`src/rtl/unsigned_seq_divider_16by8_if.sv`:
```
// rtl/unsigned_seq_divider_16by8_if.sv - operand/result handshake bundle for the 16/8 divider
interface unsigned_seq_divider_16by8_if;
    logic        in_valid;
    logic        in_ready;
    logic [15:0] z;
    logic [7:0]  y;
    logic        out_valid;
    logic        out_ready;
    logic [7:0]  x;
    logic [7:0]  r;
    logic        div_by_zero;
    logic        overflow;

    modport master (
        output in_valid, z, y, out_ready,
        input  in_ready, out_valid, x, r, div_by_zero, overflow
    );

    modport slave (
        input  in_valid, z, y, out_ready,
        output in_ready, out_valid, x, r, div_by_zero, overflow
    );
endinterface

```
`src/rtl/unsigned_seq_divider_16by8.sv`:
```
// rtl/unsigned_seq_divider_16by8.sv - sequential restoring 16/8 unsigned divider, one quotient bit per cycle
module unsigned_seq_divider_16by8 #(
    parameter int APPROX_L = 0
) (
    input  logic clk,
    input  logic rst,
    unsigned_seq_divider_16by8_if.slave bus
);
    // Last iteration index and the mask that zeroes the skipped low quotient bits.
    localparam logic [2:0] LAST_I    = 3'(APPROX_L);
    localparam logic [7:0] KEEP_MASK = 8'hFF << APPROX_L;

    typedef enum logic [1:0] {IDLE, RUN, DONE} state_t;

    state_t     state;
    logic [8:0] p;        // partial remainder, always < y between iterations
    logic [7:0] d;        // low dividend bits still to be shifted in
    logic [7:0] q;        // quotient bits built MSB first
    logic [2:0] i;        // current quotient bit index
    logic [7:0] y_q;      // latched divisor

    logic [8:0] t;
    logic       t_ge;
    logic [8:0] p_next;
    logic [7:0] q_next;

    // One restoring step: shift in the next dividend bit, subtract when it fits.
    always_comb begin
        t         = {p[7:0], d[i]};
        t_ge      = (t >= {1'b0, y_q});
        p_next    = t_ge ? (t - {1'b0, y_q}) : t;
        q_next    = q;
        q_next[i] = t_ge;
    end

    assign bus.in_ready = (state == IDLE);

    // Control FSM with registered result and flags.
    always_ff @(posedge clk) begin
        if (rst) begin
            state           <= IDLE;
            bus.out_valid   <= 1'b0;
            bus.x           <= 8'h00;
            bus.r           <= 8'h00;
            bus.div_by_zero <= 1'b0;
            bus.overflow    <= 1'b0;
            p               <= 9'h000;
            d               <= 8'h00;
            q               <= 8'h00;
            i               <= 3'd0;
            y_q             <= 8'h00;
        end else begin
            case (state)
                IDLE: begin
                    if (bus.in_valid) begin
                        y_q <= bus.y;
                        if (bus.y == 8'h00) begin
                            bus.x           <= 8'hFF;
                            bus.r           <= 8'hFF;
                            bus.div_by_zero <= 1'b1;
                            bus.out_valid   <= 1'b1;
                            state           <= DONE;
                        end else if (bus.z[15:8] >= bus.y) begin
                            // Quotient would need more than 8 bits.
                            bus.x         <= 8'hFF;
                            bus.r         <= 8'hFF;
                            bus.overflow  <= 1'b1;
                            bus.out_valid <= 1'b1;
                            state         <= DONE;
                        end else begin
                            p     <= {1'b0, bus.z[15:8]};
                            d     <= bus.z[7:0];
                            q     <= 8'h00;
                            i     <= 3'd7;
                            state <= RUN;
                        end
                    end
                end
                RUN: begin
                    p <= p_next;
                    q <= q_next;
                    if (i == LAST_I) begin
                        // Remainder is only meaningful when every quotient bit was computed.
                        bus.x         <= q_next & KEEP_MASK;
                        bus.r         <= (APPROX_L == 0) ? p_next[7:0] : 8'h00;
                        bus.out_valid <= 1'b1;
                        state         <= DONE;
                    end else begin
                        i <= i - 3'd1;
                    end
                end
                DONE: begin
                    if (bus.out_ready) begin
                        bus.out_valid   <= 1'b0;
                        bus.div_by_zero <= 1'b0;
                        bus.overflow    <= 1'b0;
                        state           <= IDLE;
                    end
                end
                default: state <= IDLE;
            endcase
        end
    end
endmodule

```
`src/flat_wrapper.sv`:
```
// flat-port wrapper written by rule: the top's interface ports become plain ports
module unsigned_seq_divider_16by8_flat 
#(
    parameter int APPROX_L = 0
)
  (clk, rst, bus_in_valid, bus_z, bus_y, bus_out_ready, bus_in_ready, bus_out_valid, bus_x, bus_r, bus_div_by_zero, bus_overflow);
  unsigned_seq_divider_16by8_if bus_i ();
  input  logic clk;
  input  logic rst;
  input wire logic [$bits(bus_i.in_valid)-1:0] bus_in_valid;
  input wire logic [$bits(bus_i.z)-1:0] bus_z;
  input wire logic [$bits(bus_i.y)-1:0] bus_y;
  input wire logic [$bits(bus_i.out_ready)-1:0] bus_out_ready;
  output wire logic [$bits(bus_i.in_ready)-1:0] bus_in_ready;
  output wire logic [$bits(bus_i.out_valid)-1:0] bus_out_valid;
  output wire logic [$bits(bus_i.x)-1:0] bus_x;
  output wire logic [$bits(bus_i.r)-1:0] bus_r;
  output wire logic [$bits(bus_i.div_by_zero)-1:0] bus_div_by_zero;
  output wire logic [$bits(bus_i.overflow)-1:0] bus_overflow;
  assign bus_i.in_valid = bus_in_valid;
  assign bus_i.z = bus_z;
  assign bus_i.y = bus_y;
  assign bus_i.out_ready = bus_out_ready;
  assign bus_in_ready = bus_i.in_ready;
  assign bus_out_valid = bus_i.out_valid;
  assign bus_x = bus_i.x;
  assign bus_r = bus_i.r;
  assign bus_div_by_zero = bus_i.div_by_zero;
  assign bus_overflow = bus_i.overflow;
  unsigned_seq_divider_16by8 #(.APPROX_L(APPROX_L)) u_core (.clk(clk), .rst(rst), .bus(bus_i));
endmodule
```
`config.mk`:
```
export PLATFORM = asap7
export DESIGN_NAME = unsigned_seq_divider_16by8_flat
export DESIGN_NICKNAME = d
export VERILOG_FILES = /design/src/rtl/unsigned_seq_divider_16by8_if.sv /design/src/rtl/unsigned_seq_divider_16by8.sv /design/src/flat_wrapper.sv
export SDC_FILE = /design/constraint.sdc
export NUM_CORES = 1
export LEC_CHECK = 0
export BUFFER_PORTS_ARGS = -buffer_cell BUFx2_ASAP7_75t_R
export CORE_ASPECT_RATIO = 1.25
export CORE_MARGIN = 1
export CORE_UTILIZATION = 45
export CORNER = TC
export DETAILED_ROUTE_END_ITERATION = 16
export PLACE_DENSITY = 0.66
export SLEW_MARGIN = 20
export SYNTH_ARGS = -nofsm -noshare
export SYNTH_HDL_FRONTEND = slang
export SYNTH_SLANG_ARGS = --single-unit
```
`constraint.sdc`:
```
# times in ps, capacitances in fF
create_clock -name clk -period 540 [get_ports clk]
set_input_delay 108 -clock clk [delete_from_list [all_inputs] [get_ports clk]]
set_output_delay 108 -clock clk [all_outputs]
set_load 2 [all_outputs]
```
======== After elaboration in Yosys (flattened, before gate mapping) ========
Cells that the tools add are included.
cells by class
  reductions and logical operators ........ 16
  muxes and demuxes ....................... 44
  equality and inequality tests ........... 11
  magnitude comparators ................... 4
  add/sub/neg operators ................... 2
  bitwise operators ....................... 2
operators by type and width
  operator                                                                              count
  8-bit two-way mux                                                                     12
  8-bit one-hot mux with 2 select lines                                                 4
  4-bit AND reduction                                                                   4
  5-bit AND reduction                                                                   3
  3-bit two-way mux                                                                     4
  1-bit two-way mux                                                                     11
  2-bit two-way mux                                                                     5
  2-bit inequality test (second input constant)                                         5
  9-bit by 8-bit greater-or-equal comparator with 1-bit output                          1
  8-bit bitwise mux                                                                     1
  8-bit greater-or-equal comparator                                                     1
  8-bit logical NOT                                                                     1
  8-bit subtractor                                                                      1
  2-bit by 1-bit inequality test with 1-bit output (second input constant)              3
  2-bit one-hot mux with 3 select lines                                                 1
  3-bit one-hot mux with 2 select lines                                                 1
  3-bit by 4-bit less-than comparator with 1-bit output (second input constant)         1
  1-bit one-hot mux with 2 select lines                                                 2
  2-bit nonzero test                                                                    2
  1-bit binary-select mux with 3-bit select                                             1
  1-bit demux with 3-bit select                                                         1
  3-bit by 1-bit greater-or-equal comparator with 1-bit output (second input constant)  1
  3-bit logical NOT                                                                     1
  3-bit by 1-bit inequality test with 1-bit output (second input constant)              1
  10 further kinds                                                                      11
storage, ports and cells
  bits of input ports ..................... 28
  logic and storage cells ................. 90
  output and inout port bits .............. 20
  bits in registers ....................... 56

======== Logic depth before layout (Yosys ltp) ========
Gate-level depths: netlist of run 1.
  word-level depth ........................ 7
  depth in mapped cells ................... 15
  depth with buffers taken out ............ 14

======== Worst setup path after synthesis of run 1 ========
OpenSTA, ideal clock, no wires.
  kind .................................... reg-to-reg
  start ................................... register u_core.i[1]
  end ..................................... register, netlist name u_core.bus.r[6]
  arrival ................................. 448.0 ps
  stages on the path, launching flop included .. 15
  library setup time ...................... 6.8 ps
  path buffers ............................ 0
  clock period less this slack ............ 454.7 ps
  data required time ...................... 533.2 ps
  setup slack ............................. 85.3 ps
  path through ............................ DFFHQNx1 INVx1 AO33x2 AOI21x1 AO21x1 FAx1 INVx1 MAJx2 AO221x1 NAND2x1 XNOR2x2 AND3x1 XNOR2x2 OR2x2 OA211x2
on the way
  cells in the longest elaborated chain, start to end .. 6
  elaborated cells between the ends (all ways) .. 10
  those cells by class .................... add/sub: 1; order compare: 1; eq/ne: 1; mux: 5; reduce/logical: 2
RTL lines
  element                                                                                                  line                                                                source
  start: declaration                                                                                       unsigned_seq_divider_16by8.sv:19                                    logic [2:0] i;
  start signal: assignment                                                                                 unsigned_seq_divider_16by8.sv:89                                    i <= i - 3'd1;
  1-bit binary-select mux with 3-bit select                                                                unsigned_seq_divider_16by8.sv:29                                    t = {p[7:0], d[i]};
  1-bit two-way mux (not written as such)                                                                  unsigned_seq_divider_16by8.sv:29
  8-bit subtractor / 9-bit by 8-bit greater-or-equal comparator with 1-bit output (equally long branches)  unsigned_seq_divider_16by8.sv:31, unsigned_seq_divider_16by8.sv:30
  8-bit two-way mux                                                                                        unsigned_seq_divider_16by8.sv:31                                    p_next = t_ge ? (t - {1'b0, y_q}) : t;
  8-bit two-way mux                                                                                        unsigned_seq_divider_16by8.sv:82                                    if (i == LAST_I) begin
  8-bit one-hot mux with 2 select lines                                                                    unsigned_seq_divider_16by8.sv:53                                    case (state)
Several ways; a longest one is shown, not always the timed one. The select of a mux whose other input is x is not followed.
A chain may end at the register's enable or synchronous reset.

======== Worst setup path in the final report of run 1 ========
  start ................................... register u_core.i[0]
  end ..................................... register, netlist name u_core.bus.r[6]
on the way
  cells in the longest elaborated chain, start to end .. 6
  elaborated cells between the ends (all ways) .. 10
  those cells by class .................... add/sub: 1; order compare: 1; eq/ne: 1; mux: 5; reduce/logical: 2
RTL lines
  element                                                                                                  line
  1-bit binary-select mux with 3-bit select                                                                unsigned_seq_divider_16by8.sv:29
  1-bit two-way mux (not written as such)                                                                  unsigned_seq_divider_16by8.sv:29
  8-bit subtractor / 9-bit by 8-bit greater-or-equal comparator with 1-bit output (equally long branches)  unsigned_seq_divider_16by8.sv:31, unsigned_seq_divider_16by8.sv:30
  8-bit two-way mux                                                                                        unsigned_seq_divider_16by8.sv:31
  8-bit two-way mux                                                                                        unsigned_seq_divider_16by8.sv:82
  8-bit one-hot mux with 2 select lines                                                                    unsigned_seq_divider_16by8.sv:53
Several ways; a longest one is shown, not always the timed one. The select of a mux whose other input is x is not followed.

==> flow_results.xml, run 1 <==
<?xml version="1.0" encoding="UTF-8"?>
<metrics>
  <group name="clock_tree">
    <metric name="tritoncts_num_sinks" unit="">55</metric>
    <metric name="worst_skew_pair.late_latency" unit="ps">61</metric>
    <metric name="ctsHtreeMaxLevel" unit="">2</metric>
    <metric name="clockBufferDepth" unit="">2</metric>
    <metric name="clk_tree_root_cell" unit="">BUFx4</metric>
    <metric name="clk_pin_slew_worst_paths" unit="ps">33</metric>
    <metric name="post-cts-setup-buffer-count" unit="">0</metric>
    <metric name="cts_buf_count" unit="">5</metric>
    <metric name="cts-resized-gates" unit="">0</metric>
    <metric name="tritoncts" unit="">built</metric>
    <metric name="post_cts_hold_buffer_count" unit="">0</metric>
  </group>
  <group name="setup_path">
    <metric name="cp_max_fo" unit="">13</metric>
    <metric name="crit_path_start" unit="">u_core.i[0]</metric>
    <metric name="critical-path-slowest-cell" unit="">DFFHQNx1</metric>
    <metric name="cp.required" unit="ps">596</metric>
    <metric name="critPathKind" unit="">reg -&gt; reg</metric>
    <metric name="r2r-start" unit="">u_core.i[0]</metric>
    <metric name="worstSetupEndpointType" unit="">register</metric>
    <metric name="ff2ff_path_depth" unit="">14</metric>
    <metric name="worst_path_largest_cell_delay" unit="ps">102</metric>
    <metric name="worst_path_cell_chain" unit="">NOR2x1, AO33x2, AOI21x1, AO21x1, FAx1, INVx1, MAJx2, AO221x1, NAND2x1, XNOR2x2, AND3x1, XNOR2x2, OR2x2, OA211x2</metric>
    <metric name="start_kind" unit="">register</metric>
    <metric name="cpMostUsedCell" unit="">XNOR2x2</metric>
    <metric name="cp.arrival" unit="ps">560</metric>
  </group>
  <group name="sta">
    <metric name="grt_setup_unrepaired" unit="">false</metric>
    <metric name="timing.final.max_slew_violations" unit="">0</metric>
    <metric name="setup_tns" unit="ps">0</metric>
    <metric name="fmaxAchievable" unit="MHz">1990</metric>
    <metric name="fin_crit" unit="ps">504</metric>
    <metric name="final.period_utilization" unit="">0.933</metric>
    <metric name="fin_worst_skew" unit="ps">5.62</metric>
    <metric name="final.hold.worst_slack" unit="ps">54.0</metric>
    <metric name="max_slew.worst_pin.slew" unit="ps">172</metric>
    <metric name="setup_viol" unit="">0</metric>
    <metric name="relSlewSlack" unit="">0.462</metric>
    <metric name="timing_hold_violations_final" unit="">0</metric>
  </group>
  <group name="drt">
    <metric name="avgRoutedWirePerCell" unit="um">1.89</metric>
    <metric name="m3_length" unit="um">461</metric>
    <metric name="wirelength" unit="um">960</metric>
    <metric name="antenna_violating_nets_post_route" unit="">0</metric>
    <metric name="detailedRoute.firstIterationViolations" unit="">89</metric>
    <metric name="topRoutingLayerUsed" unit="">M5</metric>
    <metric name="m2_length" unit="um">393</metric>
    <metric name="drt-vias-per-instance" unit="">6.84</metric>
    <metric name="detailedRoute.firstPassIterationCount" unit="">5</metric>
    <metric name="route.detailed.drc" unit="">0</metric>
    <metric name="num_vias" unit="">3470</metric>
    <metric name="m4WireLength" unit="um">85</metric>
  </group>
  <group name="logic_synthesis">
    <metric name="netlist.area_leader.share" unit="">0.337</metric>
    <metric name="total_nets_after_synthesis" unit="">412</metric>
    <metric name="synth.avg_cell_area" unit="sq um">0.124</metric>
    <metric name="synth.cells.most_frequent" unit="">DFFHQNx1, INVx1, AO21x1, OA211x2, AND2x2</metric>
    <metric name="synth-main-ff-cell" unit="">DFFHQNx1</metric>
    <metric name="post_synth_main_area_contributors" unit="">DFFHQNx1, OA211x2, AO21x1</metric>
    <metric name="synthesis.instances" unit="">383</metric>
    <metric name="ys_async_sr_fraction" unit="">0</metric>
    <metric name="ys_types" unit="">43</metric>
    <metric name="synth_area" unit="sq um">47.6</metric>
    <metric name="ys.warnings.count" unit="">1</metric>
    <metric name="synth_seq_area_share" unit="">0.337</metric>
    <metric name="synth.largest_area_cell" unit="">DFFHQNx1</metric>
    <metric name="postSynthRegisterBits" unit="">55</metric>
  </group>
  <group name="die">
    <metric name="core.rowCount" unit="">42</metric>
    <metric name="core_region_area" unit="sq um">103</metric>
    <metric name="num_io_pins" unit="">48</metric>
    <metric name="floorplan.initialDensity" unit="">0.460</metric>
    <metric name="floorplan.die.height" unit="um">13.5</metric>
    <metric name="chipWidth" unit="um">11.2</metric>
    <metric name="fp.dieArea" unit="sq um">151</metric>
  </group>
  <group name="hold_path">
    <metric name="worst_hold_path_type" unit="">reg -&gt; reg</metric>
    <metric name="worst_hold_startpoint" unit="">u_core.bus.out_valid</metric>
    <metric name="min_delay_path_depth" unit="">1</metric>
  </group>
  <group name="cells_and_area">
    <metric name="flow.area_growth_from_synthesis" unit="%">12.2</metric>
    <metric name="fillers" unit="">558</metric>
    <metric name="finalCoreUtilization" unit="">0.516</metric>
    <metric name="fin_nets" unit="">452</metric>
    <metric name="drive_gt1_frac" unit="">0.414</metric>
    <metric name="n_antenna_cell" unit="">0</metric>
  </group>
  <group name="global_route">
    <metric name="number_of_global_route_vias_before_repair" unit="">3193</metric>
    <metric name="first_pass_grt_wire_length" unit="um">1540</metric>
    <metric name="grt_start_max_net_pins" unit="">24</metric>
    <metric name="globalRouteOverflowTotal" unit="">0</metric>
    <metric name="track_usage" unit="">0.0799</metric>
  </group>
  <group name="power_and_ir_drop">
    <metric name="static-leakage-power" unit="nW">44.7</metric>
    <metric name="max-vdd-ir-drop" unit="uV">3380</metric>
    <metric name="cellPowerDensity" unit="mW/mm^2">7220</metric>
  </group>
  <group name="placed_design">
    <metric name="routabilityCongestion" unit="">0.555</metric>
    <metric name="port-buffer-count" unit="">47</metric>
    <metric name="dp_hpwl" unit="um">755</metric>
  </group>
  <group name="run_status">
    <metric name="outcome" unit="">finished, final reports clean</metric>
  </group>
  <group name="flow_run">
    <metric name="max-cap-violations" unit="">0</metric>
  </group>
</metrics>
report_power, final:
group / leakage [nW] / internal, mW / switching [mW]
combinational: 30.9 / 0.0789 / 0.0754
sequential: 12.3 / 0.141 / 0.0135
clock: 1.46 / 0.0368 / 0.0399
total: 44.7 / 0.257 / 0.129
registers in the layout (all words and copies together) (netlist names):
register / count
u_core.bus.div_by_zero: 1
u_core.bus.out_valid: 1
u_core.bus.overflow: 1
u_core.bus.x: 8
u_core.y_q: 8
u_core.i: 3
u_core.p: 8
u_core.state: 2
u_core.bus.r: 8
u_core.d: 8
u_core.q: 7
path summary, 6_finish.rpt:
check        slack [ps]              endpoint
max                  36       u_core.bus.r[6]
min                  54  u_core.bus.out_valid
max reg2reg          36       u_core.bus.r[6]
min reg2reg          54  u_core.bus.out_valid
per-layer routing:
| metal | vias up | GRT usage |
|---|---|---|
| M6 | 0 | 0 |
| M2 | 1867 | 0.185 |
| M3 | 171 | 0.160 |
| M5 | 0 | 0.0202 |
| M4 | 19 | 0.0234 |
| M7 | - | 0 |
| M1 | 1413 | - |
cell type report:
type / instances / area, sq um / share of cell area
clock buffer: 6 / 0.948 / 0.0177
clock inverter: 1 / 0.321 / 0.00600
inverter: 58 / 2.61 / 0.0488
multi-input combinational: 252 / 27.3 / 0.511
sequential: 55 / 16.0 / 0.300
tap: 84 / 2.45 / 0.0458
timing repair buffer: 51 / 3.78 / 0.0707
metrics by stage:
stage	cells	total power [mW]	setup WS, ps	instance area [sq um]
6_report	507	0.386	36.3	53.4
5_1_grt	507	0.398	21.6	53.4
4_1_cts	507	0.386	39.9	53.4
3_5_place_dp	500	0.314	47.2	52.2
3_3_place_gp	500	0.313	54.1	52.2
2_1_floorplan	383	0.297	85.3	47.6
kinds of logic after synthesis:
kind of cell	share of synthesized area
AOI/OAI and AO/OA	0.309
and+or+nand+nor	0.202
buffers and inverters	0.0900
DFF	0.337
xor gates and xnor gates	0.0475
adders and majority gates	0.0153
worst max-delay path: cells and delay by family (launching register included):
family / cells / cell delay (ps)
DFF: 1 / 102
and+or+nand+nor: 4 / 91
xor gates and xnor gates: 2 / 65
adders and majority gates: 2 / 52
AOI/OAI and AO/OA: 5 / 168
buffers and inverters: 1 / 17
placed cells by master, fill, tap and decap left out, types with 3 or more instances in the layout:
cell type,n
AND2x2,28
AND3x1,11
AO21x1,39
AO22x1,3
AO32x1,11
AOI21x1,9
AOI22x1,3
BUFx2,47
BUFx3,4
BUFx4,5
DFFHQNx1,55
INVx1,55
MAJx2,4
NAND2x1,25
NOR2x1,9
OA211x2,38
OA21x2,8
OAI21x1,5
OR2x2,8
OR3x1,7
OR4x1,4
OR4x2,4
XNOR2x2,12
Power figures use the tool's default switching activity.
==> inputs of run 2 (changes only) <==
==> constraint.sdc (replaced) <==
# times in ps, capacitances in fF
create_clock -name clk -period 590 [get_ports clk]
set_input_delay 118 -clock clk [delete_from_list [all_inputs] [get_ports clk]]
set_output_delay 118 -clock clk [all_outputs]
set_load 2 [all_outputs]
==> flow_results.xml, run 2 (synthesis gave the netlist of run 1 again) <==
<?xml version="1.0" encoding="UTF-8"?>
<metrics>
  <group name="die">
    <metric name="floorplan.die.height" unit="um">13.5</metric>
    <metric name="fp.dieArea" unit="sq um">151</metric>
    <metric name="floorplan.initialDensity" unit="">0.460</metric>
    <metric name="core.rowCount" unit="">42</metric>
    <metric name="core_region_area" unit="sq um">103</metric>
    <metric name="chipWidth" unit="um">11.2</metric>
    <metric name="num_io_pins" unit="">48</metric>
  </group>
  <group name="placed_design">
    <metric name="port-buffer-count" unit="">47</metric>
    <metric name="place_area" unit="sq um">51.9</metric>
    <metric name="dp_hpwl" unit="um">739</metric>
    <metric name="routabilityCongestion" unit="">0.559</metric>
  </group>
  <group name="cells_and_area">
    <metric name="fillers" unit="">550</metric>
    <metric name="flow.area_growth_from_synthesis" unit="%">11.0</metric>
    <metric name="drive_gt1_frac" unit="">0.410</metric>
    <metric name="fin_nets" unit="">449</metric>
    <metric name="seq_area" unit="sq um">16.0</metric>
    <metric name="n_antenna_cell" unit="">0</metric>
    <metric name="final_cell_mix" unit="">INVx1, DFFHQNx1, BUFx2</metric>
    <metric name="multi_input_comb_area" unit="sq um">27.3</metric>
    <metric name="stdcell_area" unit="sq um">52.8</metric>
  </group>
  <group name="clock_tree">
    <metric name="clockBufferDepth" unit="">2</metric>
    <metric name="post-cts-setup-buffer-count" unit="">0</metric>
    <metric name="tritoncts" unit="">built</metric>
    <metric name="tritoncts_num_sinks" unit="">55</metric>
    <metric name="cts-resized-gates" unit="">0</metric>
    <metric name="ctsHtreeMaxLevel" unit="">2</metric>
    <metric name="clk_tree_root_cell" unit="">BUFx4</metric>
    <metric name="cts_buf_count" unit="">5</metric>
    <metric name="post_cts_hold_buffer_count" unit="">0</metric>
    <metric name="worst_skew_pair.late_latency" unit="ps">61</metric>
    <metric name="clk_pin_slew_worst_paths" unit="ps">32</metric>
  </group>
  <group name="drt">
    <metric name="detailedRoute.firstIterationViolations" unit="">91</metric>
    <metric name="num_vias" unit="">3458</metric>
    <metric name="drt-vias-per-instance" unit="">6.86</metric>
    <metric name="wirelength" unit="um">942</metric>
    <metric name="avgRoutedWirePerCell" unit="um">1.87</metric>
    <metric name="detailedRoute.firstPassIterationCount" unit="">4</metric>
    <metric name="antenna_violating_nets_post_route" unit="">0</metric>
    <metric name="route.detailed.drc" unit="">0</metric>
  </group>
  <group name="setup_path">
    <metric name="critPathKind" unit="">reg -&gt; reg</metric>
    <metric name="worstSetupEndpointType" unit="">register</metric>
    <metric name="cp.arrival" unit="ps">573</metric>
    <metric name="cp.required" unit="ps">647</metric>
    <metric name="worst_path_cell_chain" unit="">INVx1, AO33x2, AOI21x1, AO21x1, FAx1, INVx1, MAJx2, AO221x1, NAND2x1, XNOR2x2, AND3x1, XNOR2x2, OR2x2, OA211x2</metric>
    <metric name="start_kind" unit="">register</metric>
    <metric name="worst_path_largest_cell_delay" unit="ps">96</metric>
    <metric name="cp_max_fo" unit="">13</metric>
    <metric name="critical-path-slowest-cell" unit="">DFFHQNx1</metric>
  </group>
  <group name="power_and_ir_drop">
    <metric name="max-vdd-ir-drop" unit="uV">1820</metric>
    <metric name="static-leakage-power" unit="nW">43.7</metric>
    <metric name="cellPowerDensity" unit="mW/mm^2">6360</metric>
  </group>
  <group name="global_route">
    <metric name="grt_start_max_net_pins" unit="">29</metric>
    <metric name="number_of_global_route_vias_before_repair" unit="">3141</metric>
    <metric name="track_usage" unit="">0.0774</metric>
    <metric name="globalRouteOverflowTotal" unit="">0</metric>
    <metric name="global_route.usage.m2" unit="">0.173</metric>
    <metric name="global_route_hottest_layer" unit="">M2</metric>
    <metric name="grt.m4_usage" unit="">0.0256</metric>
    <metric name="first_pass_grt_wire_length" unit="um">1490</metric>
    <metric name="grt.m3_usage" unit="">0.155</metric>
  </group>
  <group name="sta">
    <metric name="final.hold.worst_slack" unit="ps">53.6</metric>
    <metric name="setup_tns" unit="ps">0</metric>
    <metric name="timing.final.max_slew_violations" unit="">0</metric>
    <metric name="fin_worst_skew" unit="ps">4.90</metric>
    <metric name="relSlewSlack" unit="">0.448</metric>
    <metric name="timing_hold_violations_final" unit="">0</metric>
    <metric name="grt_setup_unrepaired" unit="">false</metric>
    <metric name="fmaxAchievable" unit="MHz">1940</metric>
    <metric name="final.period_utilization" unit="">0.874</metric>
    <metric name="fin_crit" unit="ps">516</metric>
    <metric name="max_slew.worst_pin.slew" unit="ps">177</metric>
    <metric name="setup_viol" unit="">0</metric>
  </group>
  <group name="hold_path">
    <metric name="worst_hold_path_type" unit="">reg -&gt; reg</metric>
  </group>
  <group name="flow_run">
    <metric name="max-cap-violations" unit="">0</metric>
  </group>
  <group name="run_status">
    <metric name="outcome" unit="">finished, final reports clean</metric>
  </group>
</metrics>
-- run 2: cell count changes in the layout (fill, tap and decap cells not counted), sizes merged --
cell and delta:
BUF -4, INV +1
-- run 2: path summary, 6_finish.rpt --
check	start	to	slack (ps)	cells past startpoint
worst min register to register	u_core.bus.out_valid	u_core.bus.out_valid	54	1
worst max-delay path	u_core.i[1]	u_core.bus.r[6]	74	14
worst min-delay path	u_core.bus.out_valid	u_core.bus.out_valid	54	1
worst max register to register	u_core.i[1]	u_core.bus.r[6]	74	14
-- run 2: report_power, final --
| group | total, mW | internal, mW | switching, mW |
|---|---|---|---|
| Sequential | 0.142 | 0.129 | 0.0131 |
| Clock | 0.0547 | 0.0179 | 0.0368 |
| Combinational | 0.139 | 0.0714 | 0.0677 |
-- run 2: critical path, delay by kind of cell (launching register included) --
family                   cells  cell delay, ps
AO/OA/AOI/OAI                5             162
flip-flops                   1              96
buffers and inverters        2              66
XOR/XNOR                     2              61
AND/OR/NAND/NOR              3              63
adder cells (fa/ha/maj)      2              63
-- run 2: final cells by class --
type | instances | share of cell area
Inverter | 58 | 0.0494
Tap cell | 84 | 0.0464
Clock buffer | 5 | 0.00966
Timing Repair Buffer | 48 | 0.0665
Sequential cell | 55 | 0.304
Multi-Input combinational cell | 252 | 0.517
Clock inverter | 2 | 0.00800
-- run 2: routing by layer --
| metal | vias up | wire [um] |
|---|---|---|
| M1 | 1406 | - |
| M3 | 155 | 457 |
| M5 | 0 | 26 |
| M7 | - | 0 |
| M6 | 0 | 0 |
| M2 | 1879 | 388 |
| M4 | 18 | 69 |
-- run 2: metrics by stage --
stage | setup WS (ps) | utilization | instances | power [mW]
final | 74.1 | 0.511 | 504 | 0.336
after global routing | 60.3 | 0.511 | 504 | 0.348
after CTS | 76.9 | 0.511 | 504 | 0.337
after detailed placement | 82.7 | 0.502 | 497 | 0.287
after global placement | 90.5 | 0.502 | 497 | 0.286
after floorplan | 135 | - | 383 | 0.272
==> inputs of run 3 (changes only) <==
--- a/config.mk
+++ b/config.mk
@@ -7,11 +7,10 @@
 export LEC_CHECK = 0
 export BUFFER_PORTS_ARGS = -buffer_cell BUFx2_ASAP7_75t_R
 export CORE_ASPECT_RATIO = 1.25
-export CORE_MARGIN = 1
 export CORE_UTILIZATION = 45
 export CORNER = TC
 export DETAILED_ROUTE_END_ITERATION = 16
-export PLACE_DENSITY = 0.66
+export PLACE_DENSITY = 0.72
 export SLEW_MARGIN = 20
 export SYNTH_ARGS = -nofsm -noshare
 export SYNTH_HDL_FRONTEND = slang
==> flow_results.xml, run 3 (synthesis gave the netlist of run 1 again) <==
<?xml version="1.0" encoding="UTF-8"?>
<metrics>
  <group name="power_and_ir_drop">
    <metric name="seqPwrFrac" unit="">0.421</metric>
    <metric name="cellPowerDensity" unit="mW/mm^2">6430</metric>
    <metric name="power.total" unit="mW">0.339</metric>
    <metric name="p_int" unit="mW">0.221</metric>
    <metric name="max-vdd-ir-drop" unit="uV">1750</metric>
    <metric name="power.clock.fraction" unit="">0.168</metric>
    <metric name="combPwrFrac" unit="">0.411</metric>
    <metric name="static-leakage-power" unit="nW">43.8</metric>
    <metric name="p_sw" unit="mW">0.118</metric>
    <metric name="switching_share_of_power" unit="">0.347</metric>
  </group>
  <group name="setup_path">
    <metric name="worst_path_cell_chain" unit="">INVx1, AO33x2, AOI21x1, AO21x1, FAx1, INVx1, MAJx2, AO221x1, NAND2x1, XNOR2x2, AND3x1, XNOR2x2, OR2x2, OA211x2</metric>
    <metric name="ff2ff_path_depth" unit="">14</metric>
    <metric name="timing.reg2reg.setup_slack" unit="ps">74</metric>
    <metric name="start_kind" unit="">register</metric>
    <metric name="timing.critical_path.max_delay_family" unit="">compound AO/OA/AOI/OAI gates</metric>
    <metric name="cp.required" unit="ps">648</metric>
    <metric name="critical-path-slowest-cell" unit="">DFFHQNx1</metric>
    <metric name="worst_path_largest_cell_delay" unit="ps">97</metric>
    <metric name="critPathKind" unit="">reg -&gt; reg</metric>
    <metric name="worstSetupEndpointType" unit="">register</metric>
    <metric name="critical_path.n_buffers_inverters" unit="">2</metric>
    <metric name="path_depth" unit="">14</metric>
    <metric name="cp_max_fo" unit="">13</metric>
    <metric name="cp.arrival" unit="ps">574</metric>
  </group>
  <group name="die">
    <metric name="core_region_area" unit="sq um">103</metric>
    <metric name="chipWidth" unit="um">11.2</metric>
    <metric name="floorplan.die.height" unit="um">13.5</metric>
    <metric name="floorplan.initialDensity" unit="">0.460</metric>
    <metric name="num_io_pins" unit="">48</metric>
    <metric name="fp.dieArea" unit="sq um">151</metric>
    <metric name="core.rowCount" unit="">42</metric>
  </group>
  <group name="placed_design">
    <metric name="routabilityCongestion" unit="">0.551</metric>
    <metric name="port-buffer-count" unit="">47</metric>
    <metric name="dp_hpwl" unit="um">750</metric>
  </group>
  <group name="drt">
    <metric name="num_vias" unit="">3498</metric>
    <metric name="drt-vias-per-instance" unit="">6.93</metric>
    <metric name="route.detailed.drc" unit="">0</metric>
    <metric name="avgRoutedWirePerCell" unit="um">1.87</metric>
    <metric name="m3_length" unit="um">466</metric>
    <metric name="detailedRoute.firstIterationViolations" unit="">89</metric>
    <metric name="antenna_violating_nets_post_route" unit="">0</metric>
    <metric name="wirelength" unit="um">946</metric>
    <metric name="m4WireLength" unit="um">77</metric>
    <metric name="detailedRoute.firstPassIterationCount" unit="">3</metric>
    <metric name="m2_length" unit="um">379</metric>
  </group>
  <group name="sta">
    <metric name="max_slew.worst_pin.slew" unit="ps">168</metric>
    <metric name="setup_tns" unit="ps">0</metric>
    <metric name="fin_crit" unit="ps">516</metric>
    <metric name="final.period_utilization" unit="">0.874</metric>
    <metric name="fin_worst_skew" unit="ps">4.93</metric>
    <metric name="relSlewSlack" unit="">0.474</metric>
    <metric name="timing.final.max_slew_violations" unit="">0</metric>
    <metric name="setup_viol" unit="">0</metric>
    <metric name="timing_hold_violations_final" unit="">0</metric>
    <metric name="grt_setup_unrepaired" unit="">false</metric>
    <metric name="fmaxAchievable" unit="MHz">1940</metric>
  </group>
  <group name="cells_and_area">
    <metric name="fin_nets" unit="">449</metric>
    <metric name="drive_gt1_frac" unit="">0.411</metric>
    <metric name="fillers" unit="">578</metric>
    <metric name="flow.area_growth_from_synthesis" unit="%">10.7</metric>
    <metric name="final_cell_mix" unit="">INVx1, DFFHQNx1, BUFx2</metric>
    <metric name="n_antenna_cell" unit="">0</metric>
  </group>
  <group name="global_route">
    <metric name="first_pass_grt_wire_length" unit="um">1550</metric>
    <metric name="grt_start_max_net_pins" unit="">27</metric>
    <metric name="track_usage" unit="">0.0793</metric>
    <metric name="globalRouteOverflowTotal" unit="">0</metric>
    <metric name="number_of_global_route_vias_before_repair" unit="">3242</metric>
  </group>
  <group name="clock_tree">
    <metric name="clk_tree_root_cell" unit="">BUFx4</metric>
    <metric name="worst_skew_pair.late_latency" unit="ps">61</metric>
    <metric name="cts-resized-gates" unit="">0</metric>
    <metric name="tritoncts" unit="">built</metric>
    <metric name="clk_pin_slew_worst_paths" unit="ps">31</metric>
    <metric name="cts_buf_count" unit="">5</metric>
    <metric name="clockBufferDepth" unit="">2</metric>
    <metric name="ctsHtreeMaxLevel" unit="">2</metric>
    <metric name="tritoncts_num_sinks" unit="">55</metric>
    <metric name="post-cts-setup-buffer-count" unit="">0</metric>
    <metric name="post_cts_hold_buffer_count" unit="">0</metric>
  </group>
  <group name="run_status">
    <metric name="outcome" unit="">finished, final reports clean</metric>
  </group>
  <group name="flow_run">
    <metric name="max-cap-violations" unit="">0</metric>
  </group>
  <group name="hold_path">
    <metric name="worst_hold_path_type" unit="">reg -&gt; reg</metric>
    <metric name="min_delay_path_depth" unit="">1</metric>
  </group>
</metrics>
==> run 3: metrics by stage <==
step,hold slack (ps),instance area (sq um),instances,utilization,setup slack [ps]
floorplan,51.6,47.6,383,-,135
global placement,52.9,51.9,497,0.502,91.8
detailed placement,53.4,51.9,497,0.502,82.3
CTS,53.1,52.7,505,0.509,76.3
global route,53.8,52.7,505,0.509,59.0
finish,53.0,52.7,505,0.509,74.4
==> run 3: path summary, 6_finish.rpt <==
kind,from,end
worst max-delay path,u_core.i[1],u_core.bus.r[6]
worst min-delay path,u_core.bus.out_valid,u_core.bus.out_valid
worst min register to register,u_core.bus.out_valid,u_core.bus.out_valid
worst max register to register,u_core.i[1],u_core.bus.r[6]
==> run 3: power groups by stage <==
stage / registers [mW] / logic (mW) / clock network (mW)
after floorplan: 0.144 / 0.128 / 0
after global placement: 0.147 / 0.138 / 0
after detailed placement: 0.147 / 0.139 / 0
after CTS: 0.143 / 0.139 / 0.0577
after global routing: 0.144 / 0.146 / 0.0610
final: 0.143 / 0.139 / 0.0571
==> run 3: area by class of cell <==
cell class	instances	area (sq um)	share of cell area
multi-input combinational	252	27.3	0.518
timing repair buffer	48	3.51	0.0666
clock buffer	6	0.627	0.0119
clock inverter	2	0.190	0.00360
sequential	55	16.0	0.304
tap	84	2.45	0.0465
inverter	58	2.61	0.0495
==> run 3: worst register-to-register path: cells and delay by family, from the launching register on <==
family | cells | stage delay (ps)
compound gates | 5 | 164
simple gates | 3 | 63
xor+xnor | 2 | 61
fa+ha+maj | 2 | 62
flops | 1 | 97
buf+inv | 2 | 68
==> run 3: metal layers <==
layer | vias to the layer above | GRT usage | part of all wire
M1 | 1407 | - | -
M2 | 1879 | 0.182 | 0.40
M3 | 186 | 0.160 | 0.49
M4 | 26 | 0.0218 | 0.081
M5 | 0 | 0.0210 | 0.024
M6 | 0 | 0 | 0
M7 | - | 0 | 0
